File: config.mk
export PLATFORM = ihp-sg13g2
export DESIGN_NAME = mem_access_ctrl
export DESIGN_NICKNAME = d
export VERILOG_FILES = /design/src/rtl/mem_access_ctrl.sv
export SDC_FILE = /design/constraint.sdc
export NUM_CORES = 1
export LEC_CHECK = 0
export BUFFER_PORTS_ARGS = -buffer_cell sg13g2_buf_2
export CAP_MARGIN = 20
export CORE_ASPECT_RATIO = 0.8
export CORE_MARGIN = 35
export CORE_UTILIZATION = 45
export DETAILED_ROUTE_END_ITERATION = 10
export PLACE_DENSITY = 0.72
export SLEW_MARGIN = 20
export SYNTH_ARGS = -nofsm -noshare
export SYNTH_HDL_FRONTEND = slang
export SYNTH_SLANG_ARGS = --single-unit
File: constraint.sdc
create_clock -name Clock -period 1.3 [get_ports Clock]
set_input_delay 0.13 -clock Clock [delete_from_list [all_inputs] [get_ports Clock]]
set_output_delay 0.13 -clock Clock [all_outputs]
set_load 0.1 [all_outputs]
File: src/rtl/mem_access_ctrl.sv
// MEM-stage load/store sequencer between the EX/MEM register and Data_Memory.
// Build option: define MISALIGN_TRAP_EN to fault misaligned halfword/word accesses (cause 100).
module mem_access_ctrl #(
    parameter int ADDR_LIMIT = 4096,
    parameter int MAX_WAIT   = 64
) (
    input  logic        Clock,
    input  logic        Reset,
    input  logic        req_valid,
    input  logic        req_write,
    input  logic [2:0]  req_Func3,
    input  logic [31:0] req_Address,
    input  logic [31:0] req_Write_data,
    input  logic [4:0]  req_rd,
    output logic        Stall,
    output logic        Load_valid,
    output logic [31:0] Load_data,
    output logic [4:0]  Load_rd,
    output logic        Resp_fault,
    output logic [2:0]  Fault_cause,
    output logic        mem_Read,
    output logic        mem_Write,
    output logic [31:0] mem_Address,
    output logic [31:0] mem_Write_data,
    output logic [2:0]  mem_Func3,
    input  logic [31:0] mem_Read_data,
    input  logic        mem_busywait
);

    typedef enum logic [1:0] {IDLE, BUSY, RESP} state_t;

    localparam logic [31:0] LIMIT     = 32'(ADDR_LIMIT);
    localparam logic [7:0]  LAST_WAIT = 8'(MAX_WAIT - 1);

    localparam logic [2:0] CAUSE_NONE     = 3'b000;
    localparam logic [2:0] CAUSE_RANGE    = 3'b001;
    localparam logic [2:0] CAUSE_FUNC3    = 3'b010;
    localparam logic [2:0] CAUSE_TIMEOUT  = 3'b011;
    localparam logic [2:0] CAUSE_MISALIGN = 3'b100;

    state_t      state, state_next;
    logic [7:0]  wait_cnt;
    logic [4:0]  rd_q;
    logic [2:0]  req_cause;
    logic        accept;
    logic        finish_ok;
    logic        finish_timeout;

    // Request validation, highest priority first: func3, alignment, range.
    function automatic logic [2:0] check_request(input logic        write,
                                                 input logic [2:0]  f3,
                                                 input logic [31:0] addr);
        logic f3_ok;
        logic [2:0] cause;
        if (write) f3_ok = (f3 == 3'b000) || (f3 == 3'b001) || (f3 == 3'b010);
        else       f3_ok = (f3 == 3'b000) || (f3 == 3'b001) || (f3 == 3'b010) ||
                           (f3 == 3'b100) || (f3 == 3'b101);
        cause = CAUSE_NONE;
        if (!f3_ok) begin
            cause = CAUSE_FUNC3;
`ifdef MISALIGN_TRAP_EN
        end else if ((f3[1:0] == 2'b01 && addr[0]) ||
                     (f3[1:0] == 2'b10 && addr[1:0] != 2'b00)) begin
            cause = CAUSE_MISALIGN;
`endif
        end else if (addr >= LIMIT) begin
            cause = CAUSE_RANGE;
        end
        return cause;
    endfunction

    assign req_cause = check_request(req_write, req_Func3, req_Address);
    assign Stall     = (state == IDLE && req_valid) || (state == BUSY);

    always_comb begin
        state_next     = state;
        accept         = 1'b0;
        finish_ok      = 1'b0;
        finish_timeout = 1'b0;
        case (state)
            IDLE: begin
                if (req_valid) begin
                    accept     = 1'b1;
                    state_next = (req_cause == CAUSE_NONE) ? BUSY : RESP;
                end
            end
            BUSY: begin
                if (!mem_busywait) begin
                    finish_ok  = 1'b1;
                    state_next = RESP;
                end else if (wait_cnt == LAST_WAIT) begin
                    finish_timeout = 1'b1;
                    state_next     = RESP;
                end
            end
            RESP:    state_next = IDLE;
            default: state_next = IDLE;
        endcase
    end

    always_ff @(posedge Clock) begin
        if (Reset) begin
            state          <= IDLE;
            wait_cnt       <= 8'd0;
            rd_q           <= 5'd0;
            mem_Read       <= 1'b0;
            mem_Write      <= 1'b0;
            mem_Address    <= 32'd0;
            mem_Write_data <= 32'd0;
            mem_Func3      <= 3'd0;
            Load_valid     <= 1'b0;
            Load_data      <= 32'd0;
            Load_rd        <= 5'd0;
            Resp_fault     <= 1'b0;
            Fault_cause    <= CAUSE_NONE;
        end else begin
            state      <= state_next;
            Load_valid <= 1'b0;
            Resp_fault <= 1'b0;

            if (accept) begin
                if (req_cause == CAUSE_NONE) begin
                    mem_Address    <= req_Address;
                    mem_Write_data <= req_Write_data;
                    mem_Func3      <= req_Func3;
                    rd_q           <= req_rd;
                    mem_Read       <= !req_write;
                    mem_Write      <= req_write;
                    wait_cnt       <= 8'd0;
                end else begin
                    Resp_fault  <= 1'b1;
                    Fault_cause <= req_cause;
                end
            end

            if (state == BUSY) begin
                wait_cnt <= wait_cnt + 8'd1;
            end

            // Completion: the strobe direction tells a load from a store.
            if (finish_ok) begin
                mem_Read    <= 1'b0;
                mem_Write   <= 1'b0;
                Fault_cause <= CAUSE_NONE;
                if (mem_Read) begin
                    Load_valid <= 1'b1;
                    Load_data  <= mem_Read_data;
                    Load_rd    <= rd_q;
                end
            end

            if (finish_timeout) begin
                mem_Read    <= 1'b0;
                mem_Write   <= 1'b0;
                Resp_fault  <= 1'b1;
                Fault_cause <= CAUSE_TIMEOUT;
            end
        end
    end

endmodule
==> results.md, run 1 <==
- Antenna Violating Nets Remaining: 0
- Register area share after synthesis: 59.6%
- Final Critical Period: 1.22 ns
- Initial core utilization: 46.0%
- Clk root buf: buf_8
- Final GP Congestion: 0.594
- Crit path DAT: around 1.5 ns
- DP Worst Slack: -0.154 ns
- DP Wirelength: approximately 23 mm
- Status: finished with violations
- Fmax: roughly 820 MHz
- Clock net sink count: approximately 130
- Endpoint class of the critical path: register
- Ratio of cells with drive above 1 in the final layout: around 38%
- Via count: between 5,000 and 6,000
- Worst setup margin: 0.0809 ns
- Failing checks: fanout limit
- Worst Hold End: rd_q[4]
- Final net count: 1,163
- Max FO, Critical Path: 6
- Min Hold Slack: around 0.11 ns
- P&R area growth vs syn: 58.1%
- WL/cell: between 20 and 30 um
- Leading area contributor after synthesis: dfrbpq_1
- Synth warn: 1
- Max-fanout violation count: 1
- Tapcell count: 0
- Pwr Density: around 660 mW/mm^2
- ANT cells: 0
- Register Area: a little over 0.006 sq mm
- Largest net degree at the start of global routing: 17
- CTS buffer count: 49
- Die area: 0.0490 sq mm
- Worst-margin pin slew: ~0.24 ns
- Mapped Area: ~0.010 sq mm
- Top post-synthesis cells by count: nand2_1, dfrbpq_1, a21oi_1
- Yosys reg bits: 125
- Hold crit path type: in2reg
- Max transition margin: 90.3%
- Critical path type: in2reg
- Worst R2R Path Depth: 7
- Cells after DPL: roughly 900
- Core Footprint: about 0.022 sq mm
- Min-Delay Startpoint: Reset
- Drt drc: 0
- Most common flop cell mapped by yosys: dfrbpq_1
- Clk_skew: approximately 0.008 ns
- R2R setup slack: approximately 0.13 ns
- Peak VDD IR: 10.4 mV
- Vias in the first global route: 5,669
- DRT Pass-1 Iters: 4
- H-tree depth: 5
- Final hold violations: 0
- Die span in y: a little over 200 um
- Post-DR vias/cell: between 5 and 6
- GRT Resource Usage Total: 7.84%
- Count leader, synth: nand2_1
- Post-synthesis cell type count: 33
- Cell Count, Final, Fillers Out: 1,055
- Top cells by area, synth: dfrbpq_1, nand2_1, a21oi_2, nand2_2, a21oi_1
- Period Utilization, post-route: approximately 94%
- Startpoint Class: input pin
- Synth top area share: 59.6%
- Clk Latency, worst-skew pair: between 0.3 and 0.4 ns
- Worst R2R End: mem_Func3[1]
- Setup TNS: 0 ns
- Multi-input logic area: approximately 0.0035 sq mm
- Initial antenna violation count: 0
- Die span in x: between 200 and 250 um
- Routed WL: just under 30 mm
- First-pass GRT wire length: around 43 mm
- CTS tree: done
- Crit. Startpoint: req_write
- RSZ-0062 raised after global routing: true
- Mapped Cells: approximately 540
- Max clock buf depth: 3
- Hold depth: 3
- Synthesized area per cell: ~19 sq um
- Reg-to-reg critical path startpoint: state[0]
- Worst EP required: about 1.5 ns
- I/O pins: ~220
- Grt total ovfl: 0
- Clk pin slew, worst setup/hold paths: 0.02 ns
- Maxcap violations: 0
- DRT iter0 DRCs: about 280
- Filler instances: a little under 1,000
- Std cell rows: 35
- Number of port buffers: approximately 220
- Lkg Pwr: ~530 nW
- Final setup vio count: 0
- Max Slew Vio Count: 0
-- kinds of logic after synthesis --
group	after synthesis	share of synthesized area, %
buffers and inverters	38	5.89
XOR/XNOR	2	0.282
AO/OA/AOI/OAI	107	12.1
flip-flops	125	59.6
other	2	0.141
AND/OR/NAND/NOR	264	22.0
-- how the worst max path moves through the flow --
stage,end,slack [ns],cells past startpoint
floorplan,Load_data[31],0.20,5
global placement,mem_Address[7],0.03,9
detailed placement,mem_Write_data[19],-0.15,10
CTS,Stall,0.0005,4
global route,Stall,-0.002,4
finish,mem_Write_data[8],0.08,10
-- metrics by stage --
step                power (mW)  instance area, sq um  utilization [%]
floorplan                 5.39                 11200                -
global placement          5.54                 13200             59.2
detailed placement        5.54                 13200             59.3
CTS                       10.8                 16200             72.5
global route              11.0                 16300             72.7
finish                    10.7                 16300             72.7
-- critical path, stage by stage --
cell,delay [ns]
dlygate4sd3_1,0.36
buf_2,0.09
nand2_1,0.07
nand4_1,0.16
buf_2,0.12
or3_1,0.19
buf_4,0.12
buf_1,0.10
nand2_1,0.07
a21oi_2,0.06
-- final cells by class --
cell class | count | area share (%)
sequential | 125 | 37.7
clock inverter | 3 | 0.100
inverter | 2 | 0.0670
tie | 126 | 5.63
clock buffer | 49 | 9.25
timing repair buffer | 377 | 25.5
multi-input combinational | 373 | 21.8
-- layer usage --
| layer | vias up | wire length [um] | GRT usage (%) |
|---|---|---|---|
| Metal2 | 2459 | 16900 | 20.6 |
| Metal5 | - | 7 | 0 |
| Metal3 | 110 | 11700 | 11.5 |
| Metal1 | 2775 | - | - |
| Metal4 | 2 | 872 | 0.211 |
-- power by group --
part,internal (mW),switching [mW]
Combinational,0.251,0.209
Clock,3.64,1.41
Sequential,5.22,0.00279
-- sequential cells by signal, summed over array words and instances, names as in the netlist --
name / flops
mem_Write: 1
Fault_cause: 2
mem_Address: 32
Load_rd: 5
mem_Func3: 3
Load_valid: 1
wait_cnt: 8
rd_q: 5
Resp_fault: 1
state: 2
mem_Read: 1
mem_Write_data: 32
Load_data: 32
-- layout by cell type, fill, tap and decap left out, drive strengths merged --
cell type,instances
nand2,191
a221oi,1
a21o,1
or3,1
nand3b,2
dfrbpq,125
xnor2,1
a21oi,103
xor2,1
nand4,3
dlygate4sd3,87
nand3,5
nand2b,4
nor3,7
and3,1
and2,25
nor4,6
nor2,15
o21ai,2
tiehi,125
tielo,1
buf,339
nor2b,1
or2,3
inv,5
-- what timing repair did --
action                     4_1_cts  5_1_grt
gates resized for setup          4        8
setup endpoints to repair        9       33
setup buffers                    0        1
hold buffers                    87        0
pin swaps                        0        4
hold endpoints to repair        88        0
(Power assumes the default switching activity.)
==> run 2, diff against run 1 <==
--- a/config.mk
+++ b/config.mk
@@ -7,11 +7,13 @@
 export LEC_CHECK = 0
 export BUFFER_PORTS_ARGS = -buffer_cell sg13g2_buf_2
 export CAP_MARGIN = 20
+export CELL_PAD_IN_SITES_DETAIL_PLACEMENT = 1
+export CELL_PAD_IN_SITES_GLOBAL_PLACEMENT = 2
 export CORE_ASPECT_RATIO = 0.8
 export CORE_MARGIN = 35
-export CORE_UTILIZATION = 45
+export CORE_UTILIZATION = 33
 export DETAILED_ROUTE_END_ITERATION = 10
-export PLACE_DENSITY = 0.72
+export PLACE_DENSITY = 0.8
 export SLEW_MARGIN = 20
 export SYNTH_ARGS = -nofsm -noshare
 export SYNTH_HDL_FRONTEND = slang
==> run 2 against run 1 <==
Net effect:
- sequential power about the same
- fmax decreased by 2.3%
- the run still ends with fanout limit unresolved
- highest routed layer is now Metal4
- largest power group unchanged
- die area increased by 24%
- clock power increased by 1%
- final cell count decreased by 0.19%
- count of clock-buffer cells in the layout unchanged
==> results.md, run 2 (same netlist as run 1, synthesis figures left out) <==
- Status: finished with violations
- Failing checks: fanout limit
- Fmax: 802 MHz (-2.3%)
- Most common cell after layout, fill and taps aside: buf_2
- Die area: 0.0609 sq mm (+24%)
- Clk_skew: 0.00417 ns (-0.00376 ns)
- DRT iter0 DRCs: 169 (-40%)
- Worst EP required: 1.53 ns (about the same)
- H-tree depth: 5 (unchanged)
- Clk pin slew, worst setup/hold paths: 0.02 ns (about the same)
- Lkg Pwr: 928 nW (+75%)
- Final Critical Period: 1.25 ns (+0.0285 ns)
- Hold depth: 3 (unchanged)
- Top flop regs: Load_data (32), mem_Address (32), mem_Write_data (32)
- Core Footprint: 0.0306 sq mm (+37%)
- P&R area growth vs syn: 57.7%
- Routed wl Metal3: 11.9 mm (+2.1%)
- Largest net degree at the start of global routing: 17 (unchanged)
- Ratio of cells with drive above 1 in the final layout: 38.4% (+0.55 points)
- Clk root buf: buf_8
- Max transition margin: 89.1% (-1.2 points)
- Worst R2R End: Load_data[3]
- Critical path type: in2reg
- Post-DR vias/cell: 4.97 (-1.9%)
- Crit path DAT: 1.48 ns (+0.02 ns)
- Metal4 wire length: 108 um (-88%)
- Min Hold Slack: 0.0925 ns (-0.0201 ns)
- Peak VDD IR: 12.3 mV (+18%)
- CTS buffer count: 49 (unchanged)
- RSZ-0062 raised after global routing: false
- Startpoint Class: input pin
- Drt drc: 0 (unchanged)
- Max Slew Vio Count: 0 (unchanged)
- Final net count: 1,161 (-0.17%)
- I/O pins: 221 (unchanged)
- ANT cells: 0 (unchanged)
- Grt total ovfl: 0 (unchanged)
- Via count: 5,232 (-2.1%)
- GRT Resource Usage Total: 6.98% (-0.86 points)
- Max clock buf depth: 3 (unchanged)
- Hold crit path type: in2reg
- DP Wirelength: 25.6 mm (+12%)
- Metal2 wire length: 20.5 mm (+21%)
- Maxcap violations: 0 (unchanged)
- Pwr Density: 667 mW/mm^2 (+0.92%)
- Std cell rows: 41 (+17%)
- Clk Latency, worst-skew pair: 0.37 ns (about the same)
- Vias in the first global route: 5,815 (+2.6%)
- Clock net sink count: 125 (unchanged)
- Layout Utilization: 53.0% (-20 points)
- Tapcell count: 0 (unchanged)
- Worst Hold End: wait_cnt[7]
- CTS tree: done
- Initial core utilization: 33.6% (-12 points)
- Max FO, Critical Path: 7 (+1)
- First-pass GRT wire length: 47.0 mm (+9.6%)
- Final GP Congestion: 0.562 (-5.4%)
- Most frequent cells in the layout: buf_2, nand2_1, dfrbpq_1, tiehi, dlygate4sd3_1
- Number of port buffers: 219 (unchanged)
- R2R setup slack: 0.15 ns (+0.02 ns)
- Max-fanout violation count: 1 (unchanged)
- Routed WL: 32.5 mm (+10%)
- Min-Delay Startpoint: Reset
- Initial antenna violation count: 0 (unchanged)
- Die span in y: 228 um (+11%)
- Final hold violations: 0 (unchanged)
- DRT Pass-1 Iters: 4 (unchanged)
- WL/cell: 30.9 um (+10%)
- Die span in x: 267 um (+12%)
- Endpoint class of the critical path: register
- Antenna Violating Nets Remaining: 0 (unchanged)
- Reg-to-reg critical path startpoint: state[1]
- Cell Count, Final, Fillers Out: 1,053 (-0.19%)
- Worst-margin pin slew: 0.273 ns (+0.0290 ns)
- Final setup vio count: 0 (unchanged)
- Cells after DPL: 913 (-0.22%)
- Period Utilization, post-route: 96.0% (+2.2 points)
- Worst R2R Path Depth: 7 (unchanged)
==> run 2: per-stage QoR <==
| stage | instance area [sq um] | setup TNS, ns | power, mW | setup WS (ns) |
|---|---|---|---|---|
| floorplan | 11200 | 0 | 5.39 | 0.198 |
| global placement | 13200 | -0.108 | 5.54 | -0.0115 |
| detailed placement | 13200 | -0.672 | 5.55 | -0.0478 |
| CTS | 16200 | 0 | 10.9 | 0.00523 |
| global route | 16200 | 0 | 11.1 | 0.00310 |
| finish | 16200 | 0 | 10.8 | 0.0524 |
==> run 2: timing repair <==
| action | CTS | global route |
|---|---|---|
| hold buffers | 87 | 0 |
| setup endpoints to repair | 1 | 36 |
| setup buffers | 0 | 1 |
| pin swaps | 0 | 1 |
| endpoints found under the hold margin | 88 | 0 |
| gates resized for setup | 3 | 6 |
==> run 2: how the worst max path moves through the flow <==
stage / end / cells after the start / slack [ns] / from
after floorplan: Load_data[31] / 5 / 0.20 / mem_Read
after global placement: rd_q[0] / 9 / -0.01 / req_Func3[0]
after detailed placement: mem_Write_data[17] / 9 / -0.05 / req_Address[12]
after CTS: Stall / 5 / 0.005 / state[0]
after global routing: mem_Write_data[20] / 10 / 0.003 / req_Func3[1]
final: mem_Write_data[1] / 10 / 0.05 / req_Func3[1]
==> run 2: cell type report <==
| cell class | count | area, sq um |
|---|---|---|
| timing repair buffer | 375 | 4090 |
| multi-input combinational | 373 | 3560 |
| fill | 2020 | 14400 |
| tie | 126 | 914 |
| clock inverter | 3 | 16.3 |
| clock buffer | 49 | 1500 |
| sequential | 125 | 6120 |
| inverter | 2 | 10.9 |
==> run 2: where the power goes <==
group	internal, mW	total [mW]	switching [mW]
Combinational	0.251	0.462	0.211
Sequential	5.22	5.23	0.00362
Clock	3.65	5.12	1.47
==> run 2: worst max-delay path, cell delays in order <==
cell	delay [ns]
dlygate4sd3_1	0.36
buf_2	0.09
o21ai_1	0.05
nand4_1	0.14
buf_1	0.11
nor3_2	0.14
buf_4	0.17
buf_4	0.13
nand2_1	0.08
a21oi_1	0.08
==> run 2: layer usage <==
layer,part of all wire [%],up-vias,global-route usage [%]
Metal1,-,2767,-
Metal2,63,2434,19.5
Metal3,37,31,9.56
Metal4,0.33,0,0
Metal5,0,-,0
==> run 3, diff against run 2 <==
--- a/config.mk
+++ b/config.mk
@@ -5,15 +5,17 @@
 export SDC_FILE = /design/constraint.sdc
 export NUM_CORES = 1
 export LEC_CHECK = 0
+export ABC_AREA = 1
 export BUFFER_PORTS_ARGS = -buffer_cell sg13g2_buf_2
 export CAP_MARGIN = 20
 export CELL_PAD_IN_SITES_DETAIL_PLACEMENT = 1
 export CELL_PAD_IN_SITES_GLOBAL_PLACEMENT = 2
 export CORE_ASPECT_RATIO = 0.8
 export CORE_MARGIN = 35
-export CORE_UTILIZATION = 33
+export CORE_UTILIZATION = 34
+export CTS_BUF_LIST = sg13g2_buf_2
 export DETAILED_ROUTE_END_ITERATION = 10
-export PLACE_DENSITY = 0.8
+export PLACE_DENSITY = 0.81
 export SLEW_MARGIN = 20
 export SYNTH_ARGS = -nofsm -noshare
 export SYNTH_HDL_FRONTEND = slang
==> run 3 against run 2 <==
Net effect:
- the run still ends with fanout limit unresolved
- critical path type unchanged
- via count down 1.3%
- largest power group unchanged
- final cell count up 1.7%
- clock skew up 0.021 ns
- area after synthesis up 4.2%
==> results.md, run 3 <==
- Post-synthesis simple-gate area fraction: 25.4% (+3.4 points)
- Metal2 wire length: 17.9 mm (-13%)
- Endpoint class of the critical path: register
- Reg-to-reg critical path startpoint: state[1]
- WL/cell: 29.1 um (-5.6%)
- Clk root buf: buf_2
- Crit. Startpoint: req_Func3[1]
- Antenna Violating Nets Remaining: 0 (unchanged)
- RSZ-0062 raised after global routing: false
- Post-DR vias/cell: 4.82 (-3.0%)
- Initial core utilization: 34.9% (+1.2 points)
- Max FO, Critical Path: 8 (+1)
- Min-Delay Startpoint: req_Address[21]
- ANT cells: 0 (unchanged)
- Max-fanout violation count: 1 (unchanged)
- Final hold violations: 0 (unchanged)
- Most frequent cells in the layout: buf_2, dfrbpq_1, tiehi
- Post-synthesis cell type count: 26 (-21%)
- Mapped Area: 0.0107 sq mm (+4.2%)
- Number of port buffers: 219 (unchanged)
- XOR/XNOR share of the synthesized area: 0% (-0.28 points)
- Mapped Cells: 558 (+3.7%)
- DP Worst Slack: -0.0586 ns (-0.0108 ns)
- Compound-Gate Fraction of Synth Area: 8.13% (-4.0 points)
- R2R setup slack: 0.12 ns (-0.03 ns)
- First-pass GRT wire length: 45.2 mm (-3.9%)
- Worst setup margin: 0.0815 ns (+0.0291 ns)
- Final Critical Period: 1.22 ns (-0.0291 ns)
- Lkg Pwr: 945 nW (+1.9%)
- Die area: 0.0614 sq mm (+0.79%)
- Grt total ovfl: 0 (unchanged)
- Top cells by area, synth: dfrbpq_1, nor2_2, nor3_2, a21oi_1, o21ai_1
- Fmax: 821 MHz (+2.4%)
- Pwr Density: 471 mW/mm^2 (-29%)
- Failing checks: fanout limit
- Clk Latency, worst-skew pair: 0.44 ns (+0.07 ns)
- Ratio of cells with drive above 1 in the final layout: 41.1% (+2.7 points)
- Core Footprint: 0.0307 sq mm (+0.49%)
- CTS tree: done
- Top flop regs: Load_data (32), mem_Address (32), mem_Write_data (32)
- Vias in the first global route: 5,906 (+1.6%)
- Max clock buf depth: 3 (unchanged)
- Period Utilization, post-route: 93.7% (-2.2 points)
- DRT Pass-1 Iters: 4 (unchanged)
- Hold depth: 8 (+5)
- Die span in y: 229 um (+0.38%)
- P&R area growth vs syn: 46.6%
- Initial antenna violation count: 0 (unchanged)
- Crit path DAT: 1.51 ns (+0.03 ns)
- Via count: 5,163 (-1.3%)
- Largest net degree at the start of global routing: 17 (unchanged)
- Register area share after synthesis: 57.2% (-2.4 points)
- Mux contribution to synthesized area: 0% (unchanged)
- Drt drc: 0 (unchanged)
- Synth warn: 1 (unchanged)
- GRT Resource Usage Total: 6.63% (-0.35 points)
- I/O pins: 221 (unchanged)
- Status: finished with violations
- Leading area contributor after synthesis: dfrbpq_1
- Worst R2R Path Depth: 8 (+1)
- Final GP Congestion: 0.573 (+2.0%)
- Worst EP required: 1.59 ns (+0.06 ns)
- DRT iter0 DRCs: 207 (+22%)
- DP Wirelength: 23.9 mm (-6.8%)
- Clock net sink count: 125 (unchanged)
- Max transition margin: 89.3% (+0.19 points)
- Most common cell after layout, fill and taps aside: buf_2
- Routed WL: 31.2 mm (-4.0%)
- Main combinational cell family by area after synthesis: simple AND/OR/NAND/NOR gates
- Most common flop cell mapped by yosys: dfrbpq_1
- Tapcell count: 0 (unchanged)
- Final instance area: 0.0157 sq mm (-3.2%)
- Final net count: 1,179 (+1.6%)
- Clk_skew: 0.0256 ns (+0.0214 ns)
- Max Slew Vio Count: 0 (unchanged)
- Critical path type: in2reg
- Worst-margin pin slew: 0.268 ns (-0.00487 ns)
- H-tree depth: 5 (unchanged)
- Clk pin slew, worst setup/hold paths: 0.06 ns (+0.04 ns)
- Std cell rows: 41 (unchanged)
- Die span in x: 268 um (+0.41%)
- Peak VDD IR: 13.9 mV (+13%)
- Maxcap violations: 0 (unchanged)
- Setup TNS: 0 ns (unchanged)
- Top post-synthesis cells by count: dfrbpq_1, nor2_2, a21oi_1, nor3_2, inv_1
- Area post-placement: 0.0138 sq mm (+4.3%)
- Hold crit path type: in2reg
- Metal4 wire length: 385 um (+260%)
- Synth top area share: 57.2% (-2.4 points)
- Yosys reg bits: 125 (unchanged)
- CTS buffer count: 49 (unchanged)
- Count leader, synth: dfrbpq_1
- Routed wl Metal3: 12.9 mm (+8.4%)
- Startpoint Class: input pin
- Synthesized area per cell: 19.2 sq um (+0.43%)
- Final setup vio count: 0 (unchanged)
-- run 3: changes by cell type after synthesis, sizes merged, moves of 42 or more --
cell	change
nor2	+109
inv	+49
nor3	+48
a21oi	-51
nand2	-166
o21ai	+42
-- run 3: stage by stage --
| stage | instances | util [%] | power, mW | hold WS (ns) |
|---|---|---|---|---|
| finish | 1071 | 51.1 | 7.40 | 0.138 |
| global placement | 931 | 44.9 | 5.56 | 0.273 |
| floorplan | 682 | - | 5.40 | 0.236 |
| detailed placement | 931 | 44.9 | 5.56 | 0.276 |
| CTS | 1070 | 51.0 | 7.43 | 0.0192 |
| global route | 1071 | 51.1 | 7.65 | 0.109 |
-- run 3: repair_timing --
item	in CTS	in global routing
setup buffers	0	1
hold endpoints to repair	86	0
gates resized for setup	2	1
endpoints found under the setup margin	1	19
hold buffers	87	0
pin swaps	0	2
-- run 3: area by class of cell --
class / instances / area (sq um)
clock buffers: 49 / 445
clock inverters: 3 / 16.3
fillers: 2099 / 15000
inverters: 51 / 308
multi-input cells: 342 / 3610
flip-flops and latches: 125 / 6120
tie cells: 126 / 914
repair buffers: 375 / 4280
-- run 3: metal layers --
| layer | share of wire (%) | GRT usage (%) |
|---|---|---|
| Metal5 | 0 | 0 |
| Metal3 | 41 | 10.3 |
| Metal4 | 1.2 | 0.181 |
| Metal2 | 57 | 16.8 |
-- run 3: report_power, final --
part	internal [mW]	total, mW	switching, mW
Combinational	0.259	0.481	0.223
Clock	0.745	1.73	0.984
Sequential	5.18	5.19	0.00197
-- run 3: worst max-delay path, stage by stage --
cell           delay, ns
dlygate4sd3_1       0.37
buf_2               0.09
nand2_1             0.04
nand2b_1            0.07
o21ai_1             0.11
nand3_1             0.15
inv_1               0.06
nand2_2             0.06
buf_2               0.13
buf_2               0.13
nor2_1              0.10
nor3_2              0.06
-- run 3: logic make-up after synthesis --
kind of cell / count (synthesis)
AO/OA/AOI/OAI: 96
other: 2
buffers and inverters: 89
AND/OR/NAND/NOR: 246
flip-flops: 125
-- run 3: path summary, 6_finish.rpt --
check	to
worst max register to register	Load_data[30]
worst min register to register	mem_Address[24]
worst max-delay path	rd_q[3]
worst min-delay path	Fault_cause[0]
